--- src/rtl/ghash_pipe_ctrl.sv ---
// Sequencing controller for a registered GHASH core pipeline: stage enables,
// feedback clear, length-block injection, tag strobe and beat-count checking.
module ghash_pipe_ctrl #(
    parameter int NB_BLOCK   = 128,
    parameter int N_BLOCKS   = 2,
    parameter int NB_DATA    = N_BLOCKS * NB_BLOCK,
    parameter int PIPE_DEPTH = 3,
    parameter int NB_LEN     = 64,
    parameter int NB_CNT     = 32
) (
    input  logic                  i_clock,
    input  logic                  i_reset,
    input  logic                  i_valid,
    input  logic                  i_sop,
    input  logic                  i_eop,
    input  logic [NB_LEN-1:0]     i_aad_len,
    input  logic [NB_LEN-1:0]     i_data_len,
    output logic                  o_ready,
    output logic [PIPE_DEPTH-1:0] o_stage_valid,
    output logic                  o_feedback_clear,
    output logic                  o_len_insert,
    output logic [NB_BLOCK-1:0]   o_len_block,
    output logic                  o_tag_valid,
    output logic                  o_len_error,
    output logic                  o_busy
);

    localparam int LG_BLOCK = $clog2(NB_BLOCK);
    localparam int LG_NBLK  = $clog2(N_BLOCKS);
    localparam int DW       = (PIPE_DEPTH > 2) ? $clog2(PIPE_DEPTH) : 1;

    typedef enum logic [1:0] {IDLE, DATA, LEN, DRAIN} state_t;

    state_t                state_q, state_d;
    logic [PIPE_DEPTH-1:1] tok_q, tok_d;
    logic [NB_LEN-1:0]     aad_q, aad_d;
    logic [NB_LEN-1:0]     dlen_q, dlen_d;
    logic [NB_CNT-1:0]     beat_cnt_q, beat_cnt_d;
    logic [NB_CNT-1:0]     exp_q, exp_d;
    logic [DW-1:0]         drain_cnt_q, drain_cnt_d;
    logic                  err_q, err_d;

    logic                  run;
    logic                  accept;
    logic                  sop_acc;
    logic                  issue;
    logic [PIPE_DEPTH-1:0] sv_all;
    logic [NB_CNT-1:0]     blocks;
    logic [NB_CNT-1:0]     bsum;
    logic [NB_CNT-1:0]     exp_calc;

    function automatic logic [NB_CNT-1:0] ceil_blk(input logic [NB_LEN-1:0] len);
        logic [NB_LEN:0] s;
        s = {1'b0, len} + (NB_LEN+1)'(NB_BLOCK - 1);
        return NB_CNT'(s >> LG_BLOCK);
    endfunction

    always_comb begin
        run              = ~i_reset;
        o_ready          = run & ((state_q == IDLE) | (state_q == DATA));
        accept           = i_valid & o_ready & ((state_q == IDLE) ? i_sop : 1'b1);
        sop_acc          = accept & (state_q == IDLE);
        issue            = accept | (run & (state_q == LEN));
        sv_all           = {tok_q, issue};
        o_stage_valid    = sv_all;
        o_feedback_clear = sop_acc;
        o_len_insert     = run & (state_q == LEN);
        o_tag_valid      = run & (state_q == DRAIN) & (drain_cnt_q == '0);
        o_len_block      = NB_BLOCK'({aad_q, dlen_q});
        o_len_error      = err_q;
        o_busy           = (state_q != IDLE);

        blocks   = ceil_blk(i_aad_len) + ceil_blk(i_data_len);
        bsum     = blocks + NB_CNT'(N_BLOCKS - 1);
        exp_calc = bsum >> LG_NBLK;
        if (exp_calc == '0) exp_calc = NB_CNT'(1);
    end

    always_comb begin
        state_d     = state_q;
        tok_d       = sv_all[PIPE_DEPTH-2:0];
        aad_d       = aad_q;
        dlen_d      = dlen_q;
        beat_cnt_d  = beat_cnt_q;
        exp_d       = exp_q;
        drain_cnt_d = drain_cnt_q;
        err_d       = err_q;
        case (state_q)
            IDLE: begin
                if (sop_acc) begin
                    aad_d      = i_aad_len;
                    dlen_d     = i_data_len;
                    beat_cnt_d = NB_CNT'(1);
                    exp_d      = exp_calc;
                    err_d      = 1'b0;
                    state_d    = i_eop ? LEN : DATA;
                end
            end
            DATA: begin
                if (accept) begin
                    if (beat_cnt_q != '1) beat_cnt_d = beat_cnt_q + NB_CNT'(1);
                    if (i_eop) state_d = LEN;
                end
            end
            LEN: begin
                // The LEN cycle sees the final count; DATA never updates it after EOP.
                err_d       = err_q | (beat_cnt_q != exp_q);
                drain_cnt_d = DW'(PIPE_DEPTH - 1);
                state_d     = DRAIN;
            end
            default: begin
                if (drain_cnt_q == '0) state_d = IDLE;
                else drain_cnt_d = drain_cnt_q - DW'(1);
            end
        endcase
    end

    always_ff @(posedge i_clock) begin
        if (i_reset) begin
            state_q     <= IDLE;
            tok_q       <= '0;
            aad_q       <= '0;
            dlen_q      <= '0;
            beat_cnt_q  <= '0;
            exp_q       <= '0;
            drain_cnt_q <= '0;
            err_q       <= 1'b0;
        end else begin
            state_q     <= state_d;
            tok_q       <= tok_d;
            aad_q       <= aad_d;
            dlen_q      <= dlen_d;
            beat_cnt_q  <= beat_cnt_d;
            exp_q       <= exp_d;
            drain_cnt_q <= drain_cnt_d;
            err_q       <= err_d;
        end
    end

endmodule

--- config.mk ---
export PLATFORM = ihp-sg13g2
export DESIGN_NAME = ghash_pipe_ctrl
export DESIGN_NICKNAME = d
export VERILOG_FILES = /design/src/rtl/ghash_pipe_ctrl.sv
export SDC_FILE = /design/constraint.sdc
export NUM_CORES = 1
export LEC_CHECK = 0
export BUFFER_PORTS_ARGS = -buffer_cell sg13g2_buf_2
export CAP_MARGIN = 20
export CORE_MARGIN = 17
export CORE_UTILIZATION = 55
export CTS_CLUSTER_DIAMETER = 60
export DETAILED_ROUTE_END_ITERATION = 10
export PLACE_DENSITY = 0.75
export SYNTH_ARGS = -nofsm -noshare
export SYNTH_HDL_FRONTEND = slang
export SYNTH_SLANG_ARGS = --single-unit
export TNS_END_PERCENT = 50
--- constraint.sdc ---
create_clock -name i_clock -period 6.7 [get_ports i_clock]
set_input_delay 0.67 -clock i_clock [delete_from_list [all_inputs] [get_ports i_clock]]
set_output_delay 0.67 -clock i_clock [all_outputs]
set_load 0.02 [all_outputs]
* Yosys cells after proc, flatten, opt, wreduce, memory -nomap -nowiden
Index checks and enable logic that the tools add are counted.
Storage, ports and cells: bits of input ports 133, register bits 199, output and inout bits 137, logic and storage cells 65
Cells by class: bitwise logic cells 12, add/subtract/negate cells 6, equal/unequal tests 10, reductions and logical operators 13, mux-type cells 16
Operators by type and width (count):
- 32-bit 2-to-1 mux | 3
- 39-bit by 7-bit adder with 39-bit output, second input constant | 2
- 32-bit by 1-bit adder with 32-bit output, second input constant | 2
- 32-bit case mux with 2 select lines | 1
- 32-bit adder | 1
- 32-bit logical NOT | 1
- 32-bit inequality test | 1
- 32-bit inequality test, second input constant | 1
- 31-bit 2-to-1 mux | 1
- 2-bit 2-to-1 mux | 6
- 2-bit inequality test, second input constant | 4
- 4-bit AND reduction | 2
- 1-bit AND | 7
- 2-bit case mux with 3 select lines | 1
- 2-bit AND reduction | 3
- 2-bit nonzero test | 3
- 2-bit equality test, second input constant | 2
- 2-bit logical NOT | 2
- 2-bit case mux with 2 select lines | 1
- 4-bit nonzero test | 1
- 1-bit bitwise OR | 3
- 2-bit by 1-bit equality test with 1-bit output, second input constant | 1
- 1-bit 2-to-1 mux | 2
- 2-bit by 1-bit inequality test with 1-bit output, second input constant | 1
- 4 further kinds | 5

* Longest topological paths before layout
Gate-level depths: netlist (run 1).
depth after elaboration 8, mapped depth 28, gate-level depth less buffers 16

* Least setup slack after synthesis (run 1)
Ideal clock, no wire load.
kind input -> register, from in i_aad_len[9], to reg exp_q[0], data required time 6572 ps, setup time 128 ps, arrival 3141 ps, stages on the path 23, setup slack 3430 ps, path buffers 7, cells stage by stage buf_4 and4_1 buf_2 and4_1 buf_2 buf_8 nand4_1 buf_2 nor2_1 buf_2 xnor2_1 xor2_1 nor3_1 a21oi_2 a21o_1 o21ai_1 o21ai_1 a221oi_1 buf_2 mux2_1 a22oi_1 or4_1 o21ai_1
Between the ends: word-level cells in the longest chain between the ends 5
Ends and longest elaborated chain:
- start: declaration | line 16 | input logic [NB_LEN-1:0] i_aad_len,
- 39-bit by 7-bit adder with 39-bit output | line 54 | s = {1'b0, len} + (NB_LEN+1)'(NB_BLOCK - 1);
- 32-bit adder | line 73 | blocks = ceil_blk(i_aad_len) + ceil_blk(i_data_len);
- 32-bit by 1-bit adder with 32-bit output | line 74 | bsum = blocks + NB_CNT'(N_BLOCKS - 1);
- 32-bit logical NOT | line 76 | if (exp_calc == '0) exp_calc = NB_CNT'(1);
- 31-bit 2-to-1 mux | line 76
- end signal: assignment | line 134 | exp_q <= exp_d;
- end: declaration | line 39 | logic [NB_CNT-1:0] exp_q, exp_d;
Every way passes these cells. A chain may end at the register's enable or synchronous reset.

* Final worst setup path (run 1)
from in i_aad_len[3], to reg exp_q[0]
Between the ends: word-level cells in the longest chain between the ends 5
Ends and longest elaborated chain (line):
- 39-bit by 7-bit adder with 39-bit output * | 54
- 32-bit adder * | 73
- 32-bit by 1-bit adder with 32-bit output * | 74
- 32-bit logical NOT | 76
- 31-bit 2-to-1 mux * | 76
Every way passes the cells marked *; elsewhere a longest branch is shown, timed or not.

==> metrics.md, run 1 <==
| Metric | Value |
|---|---|
| Synth Area per Inst | `approximately 14 um^2` |
| RSZ-0062 raised after global routing | `no` |
| Library cells used by synthesis | `37` |
| Commonest cells after routing, fill and taps aside | `o21ai_1 (277), buf_2 (269), nand2_1 (217)` |
| Top FF cell, synth | `dfrbpq_1` |
| Die ar. | `66700 um^2` |
| Sw Pwr | `714 uW` |
| CTS buffer count | `49` |
| Worst hold slack | `283 ps` |
| Synth Warn # | `1` |
| Compound-cell area share of the yosys netlist | `between 10% and 20%` |
| IO buf count | `between 200 and 300` |
| DRT Wirelength | `64900 um` |
| Slowest CP cell | `nor4_1` |
| Global route overflow | `0` |
| Diode count | `0` |
| Status | `finished with violations` |
| Switching share of power | `a little over a fifth` |
| CTS Sinks | `198` |
| Drt initial violations | `1234` |
| Setup CP Type | `in -> reg` |
| Pwr Density | `about 100 nW/um^2` |
| Synth Cell Area | `27700 um^2` |
| Failing checks | `max-fanout violations` |
| DRT Pass-1 Iters | `5` |
| Fin crit share | `a little over three fifths` |
| Critical Path End Type | `flip-flop` |
| Achievable Freq | `between 200 and 250 MHz` |
| Slew Viols, Final | `0` |
| Seq/Total Area, Yosys | `approximately a third` |
| Most common cell after layout, fill and taps aside | `o21ai_1` |
| Post-route antenna net violation count | `0` |
| Inserted tap cell count | `0` |
| Clock power share | `33.6%` |
| Final Hold Viols | `0` |
| Routed Metal3 length | `between 20000 and 30000 um` |
| Gr usage total | `approximately an eighth` |
| CP Launch Type | `input port` |
| Crit Path Max Fanout | `8` |
| Vias in the first global route | `about 15000` |
| Via count | `around 15000` |
| Initial antenna violation count | `0` |
| Row Count | `58` |
| CP max stage delay | `660 ps` |
| DR WL Metal4 | `3740 um` |
| Area Growth Syn to Fin | `13.9%` |
| Number of max-cap violations | `0` |
| Avg Vias per Cell | `just over 6` |
| Root Driver | `buf_8` |
| Xor/xnor share of the synthesized area | `under 10%` |
| Simple-Gate Fraction of Synth Area | `between 20% and 30%` |
| Htree depth | `5` |
| Critical Path, Cell by Cell | `buf_2, nor4_1, nand2_1, o21ai_1, and4_1, a22oi_1, a21o_1, a22oi_1, a22oi_1, nor2_1, mux2_1, nor4_1, nand4_1, nor4_1, nand4_1, or4_1, o21ai_1` |
| Power share of the combinational group | `between 10 and 15%` |
| Clk Latency, worst-skew pair | `about 380 ps` |
| Period minus WS final | `between 4000 and 5000 ps` |
| Max Clock Skew | `roughly 8.1 ps` |
| Crit path DAT | `about 4400 ps` |
| Worst path buffer plus inverter count | `1` |
| Layout Nets | `2545` |
| Setup TNS | `0 ps` |
| Post-synthesis mux area share | `around 1.1%` |
| Max-fanout violation count | `1` |
| Sequential share of power | `between 50% and 60%` |
| Io pins | `270` |
| Hpwl dp | `~53000 um` |
| Maximum vdd drop | `about 1700 uV` |
| CTS clk-pin slew, worst paths | `30 ps` |
| DIE WIDTH | `258 um` |
| RePlAce Congestion | `~0.55` |
| Lkg Pwr | `between 1 and 1.5 uW` |
| Worst slew pin tran | `802 ps` |
| CTS max path bufs | `3` |
| Chip Height | `258 um` |
| Int Power | `2590 uW` |
| Fillers | `2631` |
| WL/cell | `~27 um` |
| Cts hold-fix bufs | `0` |
| Worst relative slew slack | `68.0%` |
| Metal2 WL | `34300 um` |
| Initial core utilization | `between 50 and 60%` |
| Largest net degree at the start of global routing | `17` |
| Synthesized instance count | `a little over 2000` |
| First-pass GRT wire length | `98000 um` |
| Hold Crit Class | `reg -> reg` |
| Setup violators final | `0` |
| FF+latch count, synth | `~200` |
| CTS tree | `built` |
| Layout cell share with drive strength beyond 1 | `between 10% and 20%` |
| DRC errors left | `0` |
| Post-CTS sizing | `0` |
| Largest family of logic cells by synthesized area | `simple AND/OR/NAND/NOR gates` |
| Delay-heaviest family, CP | `simple AND/OR/NAND/NOR gates` |
| Core Area | `49000 um^2` |
| Worst EP required | `~6900 ps` |
| Post-CTS Setup Inserts | `0` |
[cells by family after synthesis]
| group | after synthesis |
|---|---|
| AOI/OAI and AO/OA | 460 |
| xor gates and xnor gates | 162 |
| buffers and inverters | 317 |
| DFF | 198 |
| muxes | 17 |
| other | 1 |
| and+or+nand+nor | 859 |
[synthesized netlist by cell type, types with 45 or more instances]
cell      number  area share [%]
nor3_1        54             1.8
o21ai_1      277             9.1
inv_1         48            0.94
buf_2         53             1.7
and2_1        45             1.5
nand2b_1     108             3.5
nand2_1      217             5.7
nor2_1       102             2.7
buf_1        163             4.3
dfrbpq_1     198              35
nand3_1       71             2.3
nand4_1       51             2.0
a21oi_1      108             3.5
xnor2_1      126             6.6
nand3b_1      55             2.5
[cell type report]
cell class	count	area, um^2	area share [%]
clock buffers	49	1500	4.77
clock inverters	6	32.7	0.104
inverters	48	261	0.829
repair buffers	419	3530	11.2
multi-input cells	1498	15100	47.8
tie cells	198	1440	4.56
flip-flops and latches	198	9700	30.8
[worst paths after layout]
| kind | to | start | cells past startpoint | slack, ps |
|---|---|---|---|---|
| setup reg to reg | beat_cnt_q[13] | beat_cnt_q[0] | 17 | 2990 |
| hold / removal | tok_q[2] | tok_q[1] | 1 | 280 |
| setup / recovery | exp_q[0] | i_aad_len[3] | 17 | 2500 |
| hold reg to reg | tok_q[2] | tok_q[1] | 1 | 280 |
[worst reg2reg max path, stage delays in order (launching register included)]
cell and delay (ps):
dfrbpq_1 260, and3_2 210, and4_1 220, and4_1 240
and4_1 270, and4_1 250, and3_2 210, and3_2 170
and2_2 120, and2_2 130, and3_2 170, nand4_1 210
o21ai_1 240, buf_1 220, buf_1 220, buf_1 230
o21ai_1 110, a21oi_1 110
[state kept, by name, indices dropped and copies added (netlist names)]
register and count:
exp_q 31, tok_q 2, aad_q 64, dlen_q 64, o_len_error 1, state_q 2
beat_cnt_q 32, drain_cnt_q 2
[power by group through the flow]
stage               registers (uW)  logic [uW]  clock network (uW)
finish                        1720         471                1110
floorplan                     1760         301                   0
global route                  1730         516                1170
global placement              1740         454                   0
CTS                           1720         466                1120
detailed placement            1740         464                   0
[through the flow]
stage / total power, uW / instance area [um^2] / setup slack [ps] / instances / util [%]
6_report: 3300 / 31500 / 2500 / 2416 / 64.3
5_1_grt: 3410 / 31500 / 2180 / 2416 / 64.3
4_1_cts: 3310 / 31500 / 2520 / 2416 / 64.3
3_5_place_dp: 2200 / 30000 / 2140 / 2361 / 61.1
3_3_place_gp: 2190 / 30000 / 2200 / 2361 / 61.1
2_1_floorplan: 2060 / 29100 / 3430 / 2211 / -
[per-layer routing]
layer / part of all wire (%) / track usage (%)
Metal5: 0.0092 / 0
Metal4: 5.8 / 0.674
Metal3: 41 / 18.5
Metal2: 53 / 31.7
(Power assumes the default switching activity.)
==> run 2: changes to the inputs <==
- ABC_AREA: default -> 1
- PLACE_DENSITY: 0.75 -> 0.79
- clock period: 6.7 -> 3.88 ns (I/O delays scaled with it)
==> metrics.md, run 2 <==
| Metric | Value |
|---|---|
| Max-fanout violation count | `1` |
| Initial core utilization | `approximately 56%` |
| IO buf count | `approximately 270` |
| CTS max path bufs | `3` |
| Worst EP required | `4130 ps` |
| FF+latch count, synth | `between 150 and 200` |
| Lkg Pwr | `about 0.75 uW` |
| Register area | `9710 um^2` |
| RSZ-0062 raised after global routing | `yes` |
| CTS Sinks | `198` |
| CP max stage delay | `around 200 ps` |
| Status | `finished with violations` |
| Initial antenna violation count | `0` |
| Io pins | `270` |
| Htree depth | `5` |
| Most used cell, CP | `nor2_2` |
| Area Growth Syn to Fin | `32.1%` |
| Top cells by area, synth | `dfrbpq_1 (47%), nand2_1 (10%), o21ai_1 (7.7%)` |
| Setup violators final | `29` |
| CTS tree | `built` |
| CTS clk-pin slew, worst paths | `roughly 30 ps` |
| Area leader, netlist | `dfrbpq_1` |
| Drt initial violations | `roughly 750` |
| WL/cell | `roughly 23 um` |
| Synth Warn # | `1` |
| Row Count | `50` |
| Largest regs | `aad_q x64, dlen_q x64, beat_cnt_q x32` |
| Number of max-cap violations | `0` |
| Worst relative slew slack | `about 85%` |
| Via count | `11100` |
| Synth Area per Inst | `about 14 um^2` |
| Most common cell after layout, fill and taps aside | `nand2_1` |
| Seq/Total Area, Yosys | `47.3%` |
| Fillers | `1699` |
| Period minus WS final | `roughly 4000 ps` |
| DIE WIDTH | `around 230 um` |
| Synth Cell Area | `slightly above 20000 um^2` |
| Layout Nets | `2227` |
| Worst slew pin tran | `between 300 and 400 ps` |
| Global route overflow | `0` |
| Clk Latency, worst-skew pair | `380 ps` |
| DR WL Metal4 | `~3000 um` |
| Failing checks | `max-fanout violations, negative setup slack` |
| DP Cell Count | `1936` |
| Multi-input gate area | `around 9000 um^2` |
| CTS buffer count | `49` |
| Vias in the first global route | `10700` |
| Fin crit share | `104%` |
| Core Area | `approximately 36000 um^2` |
| RePlAce Congestion | `about 0.6` |
| Library cells used by synthesis | `37` |
| Metal2 WL | `roughly 24000 um` |
| Final setup margin | `-144 ps` |
| DRT Wirelength | `~48000 um` |
| Largest net degree at the start of global routing | `17` |
| Pwr Total | `about 5600 uW` |
| Non-Filler Instances | `roughly 2100` |
| Gr usage total | `between 10% and 20%` |
| Crit path DAT | `around 4300 ps` |
| Hpwl dp | `approximately 36000 um` |
| Layout cell share with drive strength beyond 1 | `23.3%` |
| Most frequent cell after synthesis | `nand2_1` |
| First-pass GRT wire length | `about 69000 um` |
| Maximum vdd drop | `7270 uV` |
| Achievable Freq | `between 200 and 250 MHz` |
| Top FF cell, synth | `dfrbpq_1` |
| Synthesized instance count | `1447` |
| Die ar. | `51500 um^2` |
| Diode count | `0` |
| Max Clock Skew | `18.7 ps` |
| DRT Pass-1 Iters | `6` |
| Inserted tap cell count | `0` |
| Commonest cells after routing, fill and taps aside | `nand2_1 (281), buf_2 (273), inv_1 (210)` |
| Avg Vias per Cell | `about 5.3` |
| Crit Path Max Fanout | `8` |
| Most instantiated cells after synthesis | `nand2_1 (281), inv_1 (205), dfrbpq_1 (198)` |
| Critical Path End Type | `flip-flop` |
| Final Hold Viols | `0` |
| Slew Viols, Final | `0` |
| Root Driver | `buf_8` |
| Share of the synthesized area in the top cell type | `roughly 47%` |
| CP Launch Type | `flip-flop` |
| Setup CP Type | `reg -> reg` |
| Post-route antenna net violation count | `0` |
| Routed Metal3 length | `~20000 um` |
| DRC errors left | `0` |
| Chip Height | `around 230 um` |
| Slowest CP cell | `dfrbpq_2` |
| Pwr Density | `between 200 and 250 nW/um^2` |
| Hold Crit Class | `in -> reg` |
-- run 2: worst paths after layout --
kind / slack [ps] / depth (start not counted) / start / endpoint
hold / removal: 180 / 3 / i_aad_len[60] / aad_q[60]
hold reg to reg: 270 / 1 / tok_q[1] / tok_q[2]
setup reg to reg: -140 / 59 / beat_cnt_q[0] / beat_cnt_q[13]
setup / recovery: -140 / 59 / beat_cnt_q[0] / beat_cnt_q[13]
-- run 2: final cells by class --
class	instances	area share (%)
clock inverters	6	0.121
tie cells	198	5.31
repair buffers	449	14.5
multi-input cells	960	33.4
clock buffers	49	5.56
flip-flops and latches	198	35.9
inverters	238	5.20
-- run 2: through the flow --
stage               cell area, um^2  util (%)  worst slack (ps)  setup TNS [ps]  hold WS [ps]
floorplan                     21900         -               353               0           268
CTS                           26000      71.4              28.2               0           143
detailed placement            24400      67.1              -156           -3440           261
global route                  27100      74.4              -376          -10090           113
global placement              24400      67.1              58.0               0           263
finish                        27100      74.4              -144           -2800           178
-- run 2: critical path: cells and delay by family, from the launching register on --
family	cells	cell delay (ps)
buf+inv	27	1290
flops	1	200
simple gates	32	2400
-- run 2: power by group --
part	total (uW)	internal, uW	switching, uW
logic	684	262	422
clock network	1860	1230	632
registers	3040	2970	63.5
total	5580	4460	1120
-- run 2: cells by family after synthesis --
logic type,Yosys count,share of synthesized area [%]
simple gates,603,24.7
other cells,1,0.0354
compound gates,267,12.0
buf+inv,288,9.50
xor+xnor,90,6.37
flops,198,47.3
-- run 2: repair_timing --
item,4_1_cts,5_1_grt
setup buffers,2,107
pin swaps,0,29
resized for setup,5,53
hold buffers,0,0
endpoints found under the setup margin,29,36
-- run 2: routing by layer --
layer / track usage, % / part of all wire (%) / vias to the layer above
Metal5: 0 / 0 / -
Metal4: 0.229 / 6.2 / 0
Metal3: 17.9 / 42 / 404
Metal2: 28.2 / 51 / 4941
Metal1: - / - / 5798
